===== src/rtl/pipe_rca_if.sv =====
// rtl/pipe_rca_if.sv - operand/result handshake bundle for the pipelined ripple-carry adder
interface pipe_rca_if #(
    parameter int WIDTH = 16
);
    logic             in_valid;
    logic             in_ready;
    logic [WIDTH-1:0] a;
    logic [WIDTH-1:0] b;
    logic             cin;
    logic             out_valid;
    logic             out_ready;
    logic [WIDTH-1:0] sum;
    logic             co;
    logic             ovf;

    modport master (
        output in_valid, a, b, cin, out_ready,
        input  in_ready, out_valid, sum, co, ovf
    );

    modport slave (
        input  in_valid, a, b, cin, out_ready,
        output in_ready, out_valid, sum, co, ovf
    );
endinterface


===== src/rtl/pipe_rca.sv =====
// rtl/pipe_rca.sv - WIDTH-bit adder split into STAGES chunk adders with registered carries
// Stage k keeps the finished low sum bits and only the operand bits above its own chunk.
module pipe_rca #(
    parameter int WIDTH  = 16,
    parameter int STAGES = 4
) (
    input  logic     clk,
    input  logic     rst,
    pipe_rca_if.slave bus
);
    localparam int CW = WIDTH / STAGES;

    logic w_adv;

    genvar k;
    generate
        for (k = 0; k < STAGES; k++) begin : g_st
            localparam int REM = WIDTH - (k + 1) * CW;

            logic                  w_vin;
            logic                  w_cin;
            logic [CW-1:0]         w_ain;
            logic [CW-1:0]         w_bin;
            logic [CW:0]           w_add;
            logic [(k+1)*CW-1:0]   w_sum_n;
            logic                  r_valid;
            logic                  r_c;
            logic [(k+1)*CW-1:0]   r_sum;

            if (k == 0) begin : g_src
                assign w_vin   = bus.in_valid;
                assign w_cin   = bus.cin;
                assign w_ain   = bus.a[CW-1:0];
                assign w_bin   = bus.b[CW-1:0];
                assign w_sum_n = w_add[CW-1:0];
            end else begin : g_src
                assign w_vin   = g_st[k-1].r_valid;
                assign w_cin   = g_st[k-1].r_c;
                assign w_ain   = g_st[k-1].g_skew.r_a[CW-1:0];
                assign w_bin   = g_st[k-1].g_skew.r_b[CW-1:0];
                assign w_sum_n = {w_add[CW-1:0], g_st[k-1].r_sum};
            end

            assign w_add = {1'b0, w_ain} + {1'b0, w_bin} + {{CW{1'b0}}, w_cin};

            always_ff @(posedge clk or posedge rst) begin
                if (rst) begin
                    r_valid <= 1'b0;
                    r_c     <= 1'b0;
                    r_sum   <= '0;
                end else if (w_adv) begin
                    r_valid <= w_vin;
                    r_c     <= w_add[CW];
                    r_sum   <= w_sum_n;
                end
            end

            // Skew: the not-yet-added upper operand bits, current chunk at the bottom.
            if (k < STAGES - 1) begin : g_skew
                logic [REM-1:0] r_a;
                logic [REM-1:0] r_b;
                logic [REM-1:0] w_a_up;
                logic [REM-1:0] w_b_up;

                if (k == 0) begin : g_up
                    assign w_a_up = bus.a[WIDTH-1:CW];
                    assign w_b_up = bus.b[WIDTH-1:CW];
                end else begin : g_up
                    assign w_a_up = g_st[k-1].g_skew.r_a[REM+CW-1:CW];
                    assign w_b_up = g_st[k-1].g_skew.r_b[REM+CW-1:CW];
                end

                always_ff @(posedge clk or posedge rst) begin
                    if (rst) begin
                        r_a <= '0;
                        r_b <= '0;
                    end else if (w_adv) begin
                        r_a <= w_a_up;
                        r_b <= w_b_up;
                    end
                end
            end

            // Carry into the MSB recovered as a^b^sum at that bit, so it works for any CW.
            if (k == STAGES - 1) begin : g_last
                logic r_ovf;

                always_ff @(posedge clk or posedge rst) begin
                    if (rst) begin
                        r_ovf <= 1'b0;
                    end else if (w_adv) begin
                        r_ovf <= w_ain[CW-1] ^ w_bin[CW-1] ^ w_add[CW-1] ^ w_add[CW];
                    end
                end
            end
        end
    endgenerate

    assign w_adv         = !g_st[STAGES-1].r_valid || bus.out_ready;
    assign bus.in_ready  = w_adv;
    assign bus.out_valid = g_st[STAGES-1].r_valid;
    assign bus.sum       = g_st[STAGES-1].r_sum;
    assign bus.co        = g_st[STAGES-1].r_c;
    assign bus.ovf       = g_st[STAGES-1].g_last.r_ovf;
endmodule


===== src/flat_wrapper.sv =====
// flat-port wrapper written by rule: the top's interface ports become plain ports
module pipe_rca_flat 
#(
    parameter int WIDTH  = 16,
    parameter int STAGES = 4
)
  (clk, rst, bus_in_valid, bus_a, bus_b, bus_cin, bus_out_ready, bus_in_ready, bus_out_valid, bus_sum, bus_co, bus_ovf);
  pipe_rca_if #(.WIDTH(WIDTH)) bus_i ();
  input  logic clk;
  input  logic rst;
  input wire logic [$bits(bus_i.in_valid)-1:0] bus_in_valid;
  input wire logic [$bits(bus_i.a)-1:0] bus_a;
  input wire logic [$bits(bus_i.b)-1:0] bus_b;
  input wire logic [$bits(bus_i.cin)-1:0] bus_cin;
  input wire logic [$bits(bus_i.out_ready)-1:0] bus_out_ready;
  output wire logic [$bits(bus_i.in_ready)-1:0] bus_in_ready;
  output wire logic [$bits(bus_i.out_valid)-1:0] bus_out_valid;
  output wire logic [$bits(bus_i.sum)-1:0] bus_sum;
  output wire logic [$bits(bus_i.co)-1:0] bus_co;
  output wire logic [$bits(bus_i.ovf)-1:0] bus_ovf;
  assign bus_i.in_valid = bus_in_valid;
  assign bus_i.a = bus_a;
  assign bus_i.b = bus_b;
  assign bus_i.cin = bus_cin;
  assign bus_i.out_ready = bus_out_ready;
  assign bus_in_ready = bus_i.in_ready;
  assign bus_out_valid = bus_i.out_valid;
  assign bus_sum = bus_i.sum;
  assign bus_co = bus_i.co;
  assign bus_ovf = bus_i.ovf;
  pipe_rca #(.WIDTH(WIDTH), .STAGES(STAGES)) u_core (.clk(clk), .rst(rst), .bus(bus_i));
endmodule

===== config.mk =====
export PLATFORM = ihp-sg13g2
export DESIGN_NAME = pipe_rca_flat
export DESIGN_NICKNAME = d
export VERILOG_FILES = /design/src/rtl/pipe_rca_if.sv /design/src/rtl/pipe_rca.sv /design/src/flat_wrapper.sv
export SDC_FILE = /design/constraint.sdc
export NUM_CORES = 1
export LEC_CHECK = 0
export BUFFER_PORTS_ARGS = -buffer_cell sg13g2_buf_2
export CAP_MARGIN = 10
export CORE_AREA = 20 20 200 114
export DETAILED_ROUTE_END_ITERATION = 8
export DIE_AREA = 0 0 220 134
export PLACE_DENSITY_LB_ADDON = 0.25
export SETUP_SLACK_MARGIN = 0.4
export SYNTH_ARGS = -nofsm -noshare
export SYNTH_HDL_FRONTEND = slang
export SYNTH_SLANG_ARGS = --single-unit

===== constraint.sdc =====
create_clock -name clk -period 6.65 [get_ports clk]
set_input_delay 0.665 -clock clk [delete_from_list [all_inputs] [get_ports clk]]
set_output_delay 0.665 -clock clk [all_outputs]
set_load 0.01 [all_outputs]

Word-level counts from Yosys, hierarchy flattened
Cells that the tools add are included.

word-level totals
  RAM bits = 0
  word-level logic and storage cells = 32
  bits in latches = 0
  output and inout bits = 20
  ROM bits = 0
  memories kept = 0
  register bits = 97

operators by class
  reductions and logical operators = 2
  equality and inequality tests = 0
  bitwise gates (word level) = 3
  div/mod/pow operators = 0
  shifts and indexed selects = 0
  $mul = 0
  $lt $le $gt $ge = 0
  add/subtract/negate cells = 8
  multiplexer cells = 0

operators by type and width
  cell                number
  $add A4 B4 Y5       4
  $add A5 B1 Y5       4
  $xor A1 B1 Y1       3
  $logic_not A1 Y1    1
  $logic_or A1 B1 Y1  1

Depth between registers and ports, before layout
Gate-level depths: netlist (run 1).

  word-level depth = 4
  depth in mapped cells = 7

Worst setup path before layout (run 1)
OpenSTA, ideal clock, no wires.

  kind = in2out
  start point = input bus_out_ready
  end point = output bus_in_ready
  data arrival time = 1.082 ns
  slack = 4.903 ns
  required time = 5.985 ns
  stages on the path = 5
  buffers on the path = 3
  cells stage by stage = nor2b_1 -> buf_8 -> inv_8 -> buf_4 -> buf_2

between the ends
  word-level cells in the longest chain between the ends = 1

ends and longest elaborated chain
  item                line                source
  from (decl)         flat_wrapper.sv:15  input wire logic [$bits(bus_i.out_ready)-1:0] bus_out_ready;
  $logic_or A1 B1 Y1  pipe_rca.sv:99      assign w_adv = !g_st[STAGES-1].r_valid || bus.out_ready;
  to (decl)           flat_wrapper.sv:16  output wire logic [$bits(bus_i.in_ready)-1:0] bus_in_ready;

Every way passes these cells.

Final worst setup path (run 1)
  start point = input bus_out_ready
  end point = register u_core.g_st[0].g_skew.r_b[10]

between the ends
  word-level cells in the longest chain between the ends = 1

ends and longest elaborated chain
  item                  line            source
  $logic_or A1 B1 Y1    pipe_rca.sv:99
  to (signal assigned)  pipe_rca.sv:79  r_b <= w_b_up;
  to (decl)             pipe_rca.sv:61  logic [REM-1:0] r_b;

Every way passes these cells.
A chain may end at the register's enable or synchronous reset.

==> metrics, run 1 <==
TritonCTS Sinks between 90 and 100; postcts setup bufs 0; Finished Core Util 0.5759; register bit total from synthesis 97; Vias ~2800; Top FF cell, synth dfrbpq_1; violations in the final reports fanout limit; Max Freq between 500 and 600 MHz; cell with the most instances after synthesis dfrbpq_1; CTS tree done; fraction of layout cells with a size suffix above 1 0.1685; number of cell rows 24; core area 16290 sq um; post-CTS sizing 0; Hold-fix buffers, CTS 0; post-synth top area share 0.5951; Tot GR Track Use 0.05997; htree depth 4; synthesized area between 7000 and 8000 sq um; initial antenna violation count 0; max-fanout violation count 1; post-synthesis sequential area ratio 0.5951; Arr. time, crit path 2050 ps; global route total overflow 0; Tapcell Cnt 0; Setup violations, final 0; post-route antenna net violation count 0; Unique masters post-synth 32; Tmin final approximately 1900 ps; WL per Instance about 27 um; first-pass GRT wire length between 20000 and 25000 um; IO Pins 57; Peak VDD IR 1.527 mV; Setup CP Type in2reg; RSZ-0062 raised after global routing false; CTS Root Cell buf_8; GPL Wtd Cong 0.4942; Syn Nets slightly below 400; Mean Syn Cell Area approximately 23 sq um; Initial DRC Count between 100 and 150; Worst setup EP type flop; cts bufs inserted 17; Power Density about 240 nW/um^2; Fin Setup TNS 0 ps; Vias/cell between 6 and 7; Synth area leaders dfrbpq_1 60%, mux2_1 17%, o21ai_1 3.0%; area leader, netlist dfrbpq_1; Rel. slew slack 0.9014; outcome complete, but fails checks; Post-DP HPWL between 9000 and 10000 um; Initial Util 0.4903; fin nets between 400 and 500; maximum number of pins on one net before global-route repair 17; P&R area growth vs syn 17.45%; IO Port Bufs 56; Die Y 134 um; Pre-antenna DRT Iters 4; width of the chip about 220 um; final setup skew between 4 and 5 ps; Req. time, crit path a little under 7000 ps; CP startpoint kind input pin; Clk Latency, worst-skew pair 300 ps; Worst Tran Pin Value between 200 and 250 ps; n_diodes 0; total of max-cap violations 0; final worst path period share 0.2823; Longest Clk Path Bufs 2; P_leak roughly 500 nW; WHS 280.6 ps; Clk pin slew, worst setup/hold paths roughly 30 ps; Hold WC Path Type reg2reg; Post-Synthesis Cells 352; Max Fanout on Critical Path 8; Die ar. about 30000 sq um; Final Hold Fails 0; DR DRC count 0; Yosys warnings 1; routed wire length 12500 um; vias in the first global route approximately 3200; top post-synthesis cells by count 97 x dfrbpq_1, 75 x mux2_1, 28 x nand2_1; final slew viol count 0
cells in the final DEF, fill, tap and decap left out, types with 2 or more instances in the layout:
cell,count
xnor2_1,16
buf_2,56
nor3_1,4
or2_2,2
xor2_1,13
o21ai_1,26
nand3_1,7
a21o_1,2
buf_1,37
or3_1,3
and2_1,4
and3_1,2
buf_16,16
a221oi_1,3
nand2_1,28
inv_1,21
mux2_1,75
dfrbpq_1,97
nand2b_1,4
nand4_1,3
nor2_1,12
nor2b_1,3
or2_1,4
a22oi_1,4
a21oi_1,14
routing by layer:
| metal | part of all wire | vias to the layer above | track usage | wire [um] |
|---|---|---|---|---|
| Metal3 | 0.52 | 18 | 0.1097 | 6484 |
| Metal5 | 0 | - | 0 | 0 |
| Metal4 | 0.0052 | 0 | 0 | 65 |
| Metal1 | - | 1519 | - | - |
| Metal2 | 0.48 | 1301 | 0.1325 | 5945 |
cell type report:
type                    count  area [sq um]
clock buffers              17         749.3
clock inverters            15         81.65
fillers                   824          6907
inverters                   7         50.80
multi-input cells         234          2968
flip-flops and latches     97          4752
repair buffers             93         776.6
power by group:
| group | total, mW | internal (mW) | switching, mW |
|---|---|---|---|
| registers | 1.24 | 1.13 | 0.117 |
| logic | 0.509 | 0.292 | 0.216 |
| clock network | 0.546 | 0.367 | 0.179 |
| total | 2.30 | 1.78 | 0.512 |
path summary, 6_finish.rpt:
| check | endpoint | cells past startpoint | slack [ps] | from |
|---|---|---|---|---|
| worst max-delay path | u_core.g_st[0].g_skew.r_b[10] | 9 | 4770 | bus_out_ready |
| worst min-delay path | u_core.g_st[1].g_skew.r_a[0] | 2 | 280 | u_core.g_st[0].g_skew.r_a[4] |
| worst max register to register | u_core.g_st[0].g_skew.r_b[10] | 8 | 4980 | u_core.bus.out_valid |
| worst min register to register | u_core.g_st[1].g_skew.r_a[0] | 2 | 280 | u_core.g_st[0].g_skew.r_a[4] |
| max in group asynchronous | u_core.g_st[2].r_sum[1] | 6 | 4980 | rst |
| min in group asynchronous | u_core.g_st[0].g_skew.r_a[4] | 2 | 650 | rst |
worst max-delay path, cell delays in order:
cell     delay (ps)
buf_2            60
nor2b_1          80
inv_8            30
buf_1           160
buf_1           200
buf_1           200
buf_1           200
buf_1           240
mux2_1          210
state kept, by name, indices dropped and copies added, names as in the netlist:
name,flops
u_core.bus.ovf,1
u_core.bus.out_valid,1
u_core.g_st.r_c,3
u_core.g_st.r_valid,3
u_core.bus.sum,16
u_core.g_st.g_skew.r_a,24
u_core.bus.co,1
u_core.g_st.g_skew.r_b,24
u_core.g_st.r_sum,24
stage by stage:
step / instance area [sq um] / worst slack, ps / power [mW] / cells
after global routing: 9379 / 4676 / 2.408 / 463
after global placement: 8548 / 4545 / 1.750 / 431
after detailed placement: 8548 / 4437 / 1.761 / 431
after floorplan: 7985 / 4106 / 1.627 / 352
final: 9379 / 4773 / 2.297 / 463
after CTS: 9379 / 4747 / 2.318 / 463
kinds of logic after synthesis:
group,after synthesis,share of synthesized area
AOI/OAI and AO/OA,50,0.06133
xor gates and xnor gates,29,0.05272
buffers and inverters,21,0.03317
DFF,97,0.5951
muxes,75,0.1704
and+or+nand+nor,80,0.08725
Power figures use the tool's default switching activity.
==> inputs of run 2 (changes only) <==
==> constraint.sdc (replaced) <==
create_clock -name clk -period 1.9 [get_ports clk]
set_input_delay 0.19 -clock clk [delete_from_list [all_inputs] [get_ports clk]]
set_output_delay 0.19 -clock clk [all_outputs]
set_load 0.01 [all_outputs]
==> run 2 against run 1 <==
Against the previous run: the run still ends with fanout limit unresolved; hold slack got worse by 200 ps; setup slack got worse by 4200 ps; sequential power rose to 3.5 times the previous value; critical path type is now reg2reg.
==> metrics, run 2 (synthesized netlist as in run 1, its figures left out) <==
P&R area growth vs syn 18.02% (was 17.45%); Clk Latency, worst-skew pair 300 ps (about the same); Worst setup EP type flop (unchanged); Tmin final 1301 ps; Rel. slew slack 0.8946 (was 0.9014); Placed Area 8589 sq um (was 8548 sq um); CTS tree done (unchanged); core area 16290 sq um (unchanged); Post-DP HPWL 9458 um (was 9446 um); CP startpoint kind flop (was input pin); vias in the first global route 3220 (was 3180); Die ar. 29480 sq um (unchanged); Vias 2816 (was 2838); R2R Setup Slk 600 ps (was 4980 ps); GPL Wtd Cong 0.4968 (was 0.4942); fin nets 492 (was 487); Design Power 8.036 mW (was 2.297 mW); Initial Util 0.4903 (unchanged); n_diodes 0 (unchanged); Hold WC Path Type in2reg (was reg2reg); outcome complete, but fails checks (unchanged); final setup skew 2.703 ps (was 4.222 ps); Tot GR Track Use 0.05894 (was 0.05997); Fin Setup TNS 0 ps (unchanged); Arr. time, crit path 1480 ps (was 2050 ps); P_leak 501.0 nW (was 501.4 nW); width of the chip 220 um (unchanged); maximum number of pins on one net before global-route repair 17 (unchanged); final slew viol count 0 (unchanged); final worst path period share 0.6850; Vias/cell 6.017 (was 6.130); most common cell after layout, fill and taps aside dfrbpq_1 (unchanged); routed wire length 12350 um (was 12500 um); Max Fanout on Critical Path 8 (unchanged); htree depth 4 (unchanged); WHS 79.62 ps (was 280.6 ps); post-route antenna net violation count 0 (unchanged); IO Port Bufs 56 (unchanged); Setup CP Type reg2reg (was in2reg); cts bufs inserted 17 (unchanged); Max Freq roughly 770 MHz; global route total overflow 0 (unchanged); Clk pin slew, worst setup/hold paths 30 ps (about the same); Die Y 134 um (unchanged); RSZ-0062 raised after global routing false (unchanged); placed cell count 436 (was 431); Largest regs u_core.g_st.g_skew.r_a x24, u_core.g_st.g_skew.r_b x24, u_core.g_st.r_sum x24 (unchanged); Pre-antenna DRT Iters 4 (unchanged); initial antenna violation count 0 (unchanged); Hold-fix buffers, CTS 0 (unchanged); Final Hold Fails 0 (unchanged); fraction of layout cells with a size suffix above 1 0.1752 (was 0.1685); number of cell rows 24 (unchanged); Power Density 852.7 nW/um^2 (was 244.9 nW/um^2); CTS Root Cell buf_8 (unchanged); IO Pins 57 (unchanged); max-fanout violation count 1 (unchanged); Peak VDD IR 5.798 mV (was 1.527 mV); Tapcell Cnt 0 (unchanged); most frequent cells in the layout 97 x dfrbpq_1, 75 x mux2_1, 58 x buf_2 (was 97 x dfrbpq_1, 75 x mux2_1, 56 x buf_2); Initial DRC Count 68 (was 128); Setup violations, final 0 (unchanged); Req. time, crit path 2080 ps (was 6830 ps); Longest Clk Path Bufs 2 (unchanged); post-route cell area 9424 sq um (was 9379 sq um); TritonCTS Sinks 97 (unchanged); WL per Instance 26.38 um (was 26.99 um); final std cells w/o fill 468 (was 463); first-pass GRT wire length 19580 um (was 20090 um); total of max-cap violations 0 (unchanged); violations in the final reports fanout limit (unchanged); Worst Tran Pin Value 264.4 ps (was 247.2 ps); DR DRC count 0 (unchanged)
run 2: cell types whose count changed in the layout (fill, tap and decap cells not counted):
| cell | delta |
|---|---|
| buf_1 | +3 |
| buf_2 | +2 |
| inv_1 | -1 |
| inv_2 | +1 |
| nor2b_1 | -1 |
| nor2b_2 | +1 |
run 2: cell type report:
type | instances | area, sq um
Clock buffer | 17 | 749.3
Timing Repair Buffer | 98 | 816.5
Sequential cell | 97 | 4752
Clock inverter | 15 | 81.65
Inverter | 7 | 52.62
Fill cell | 820 | 6862
Multi-Input combinational cell | 234 | 2972
run 2: routing by layer:
| layer | vias to the layer above | wire length, um | track usage |
|---|---|---|---|
| Metal1 | 1525 | - | - |
| Metal2 | 1281 | 5826 | 0.1220 |
| Metal3 | 10 | 6488 | 0.1140 |
| Metal4 | 0 | 34 | 0 |
| Metal5 | - | 0 | 0 |
run 2: final timing paths:
| path | start | end | cells after the start |
|---|---|---|---|
| max | u_core.bus.out_valid | u_core.g_st[1].r_sum[1] | 5 |
| max reg2reg | u_core.bus.out_valid | u_core.g_st[1].r_sum[1] | 5 |
| min reg2reg | u_core.g_st[2].r_valid | u_core.bus.out_valid | 1 |
| max in group asynchronous | rst | u_core.bus.out_valid | 4 |
| min | bus_b[5] | u_core.g_st[0].g_skew.r_b[1] | 2 |
| min in group asynchronous | rst | u_core.bus.sum[10] | 2 |
run 2: worst max-delay path, stage by stage, from the launching register on:
cell and delay [ps]:
dfrbpq_1 190, nor2b_2 210, buf_1 220, buf_1 180, buf_1 190, mux2_1 190
run 2: stage by stage:
step                utilization  setup slack (ps)
floorplan                     -             654.5
global placement         0.5274             485.1
detailed placement       0.5274             429.7
CTS                      0.5784             453.7
global route             0.5787             510.5
finish                   0.5787             598.5
run 2: timing repair:
| item | CTS | global route |
|---|---|---|
| setup buffers | 0 | 0 |
| resized for setup | 0 | 1 |
| setup endpoints to repair | 0 | 5 |
run 2: report_power, final:
group / total (mW) / switching, mW / internal [mW]
registers: 4.33 / 0.396 / 3.94
logic: 1.79 / 0.762 / 1.03
clock network: 1.91 / 0.627 / 1.28
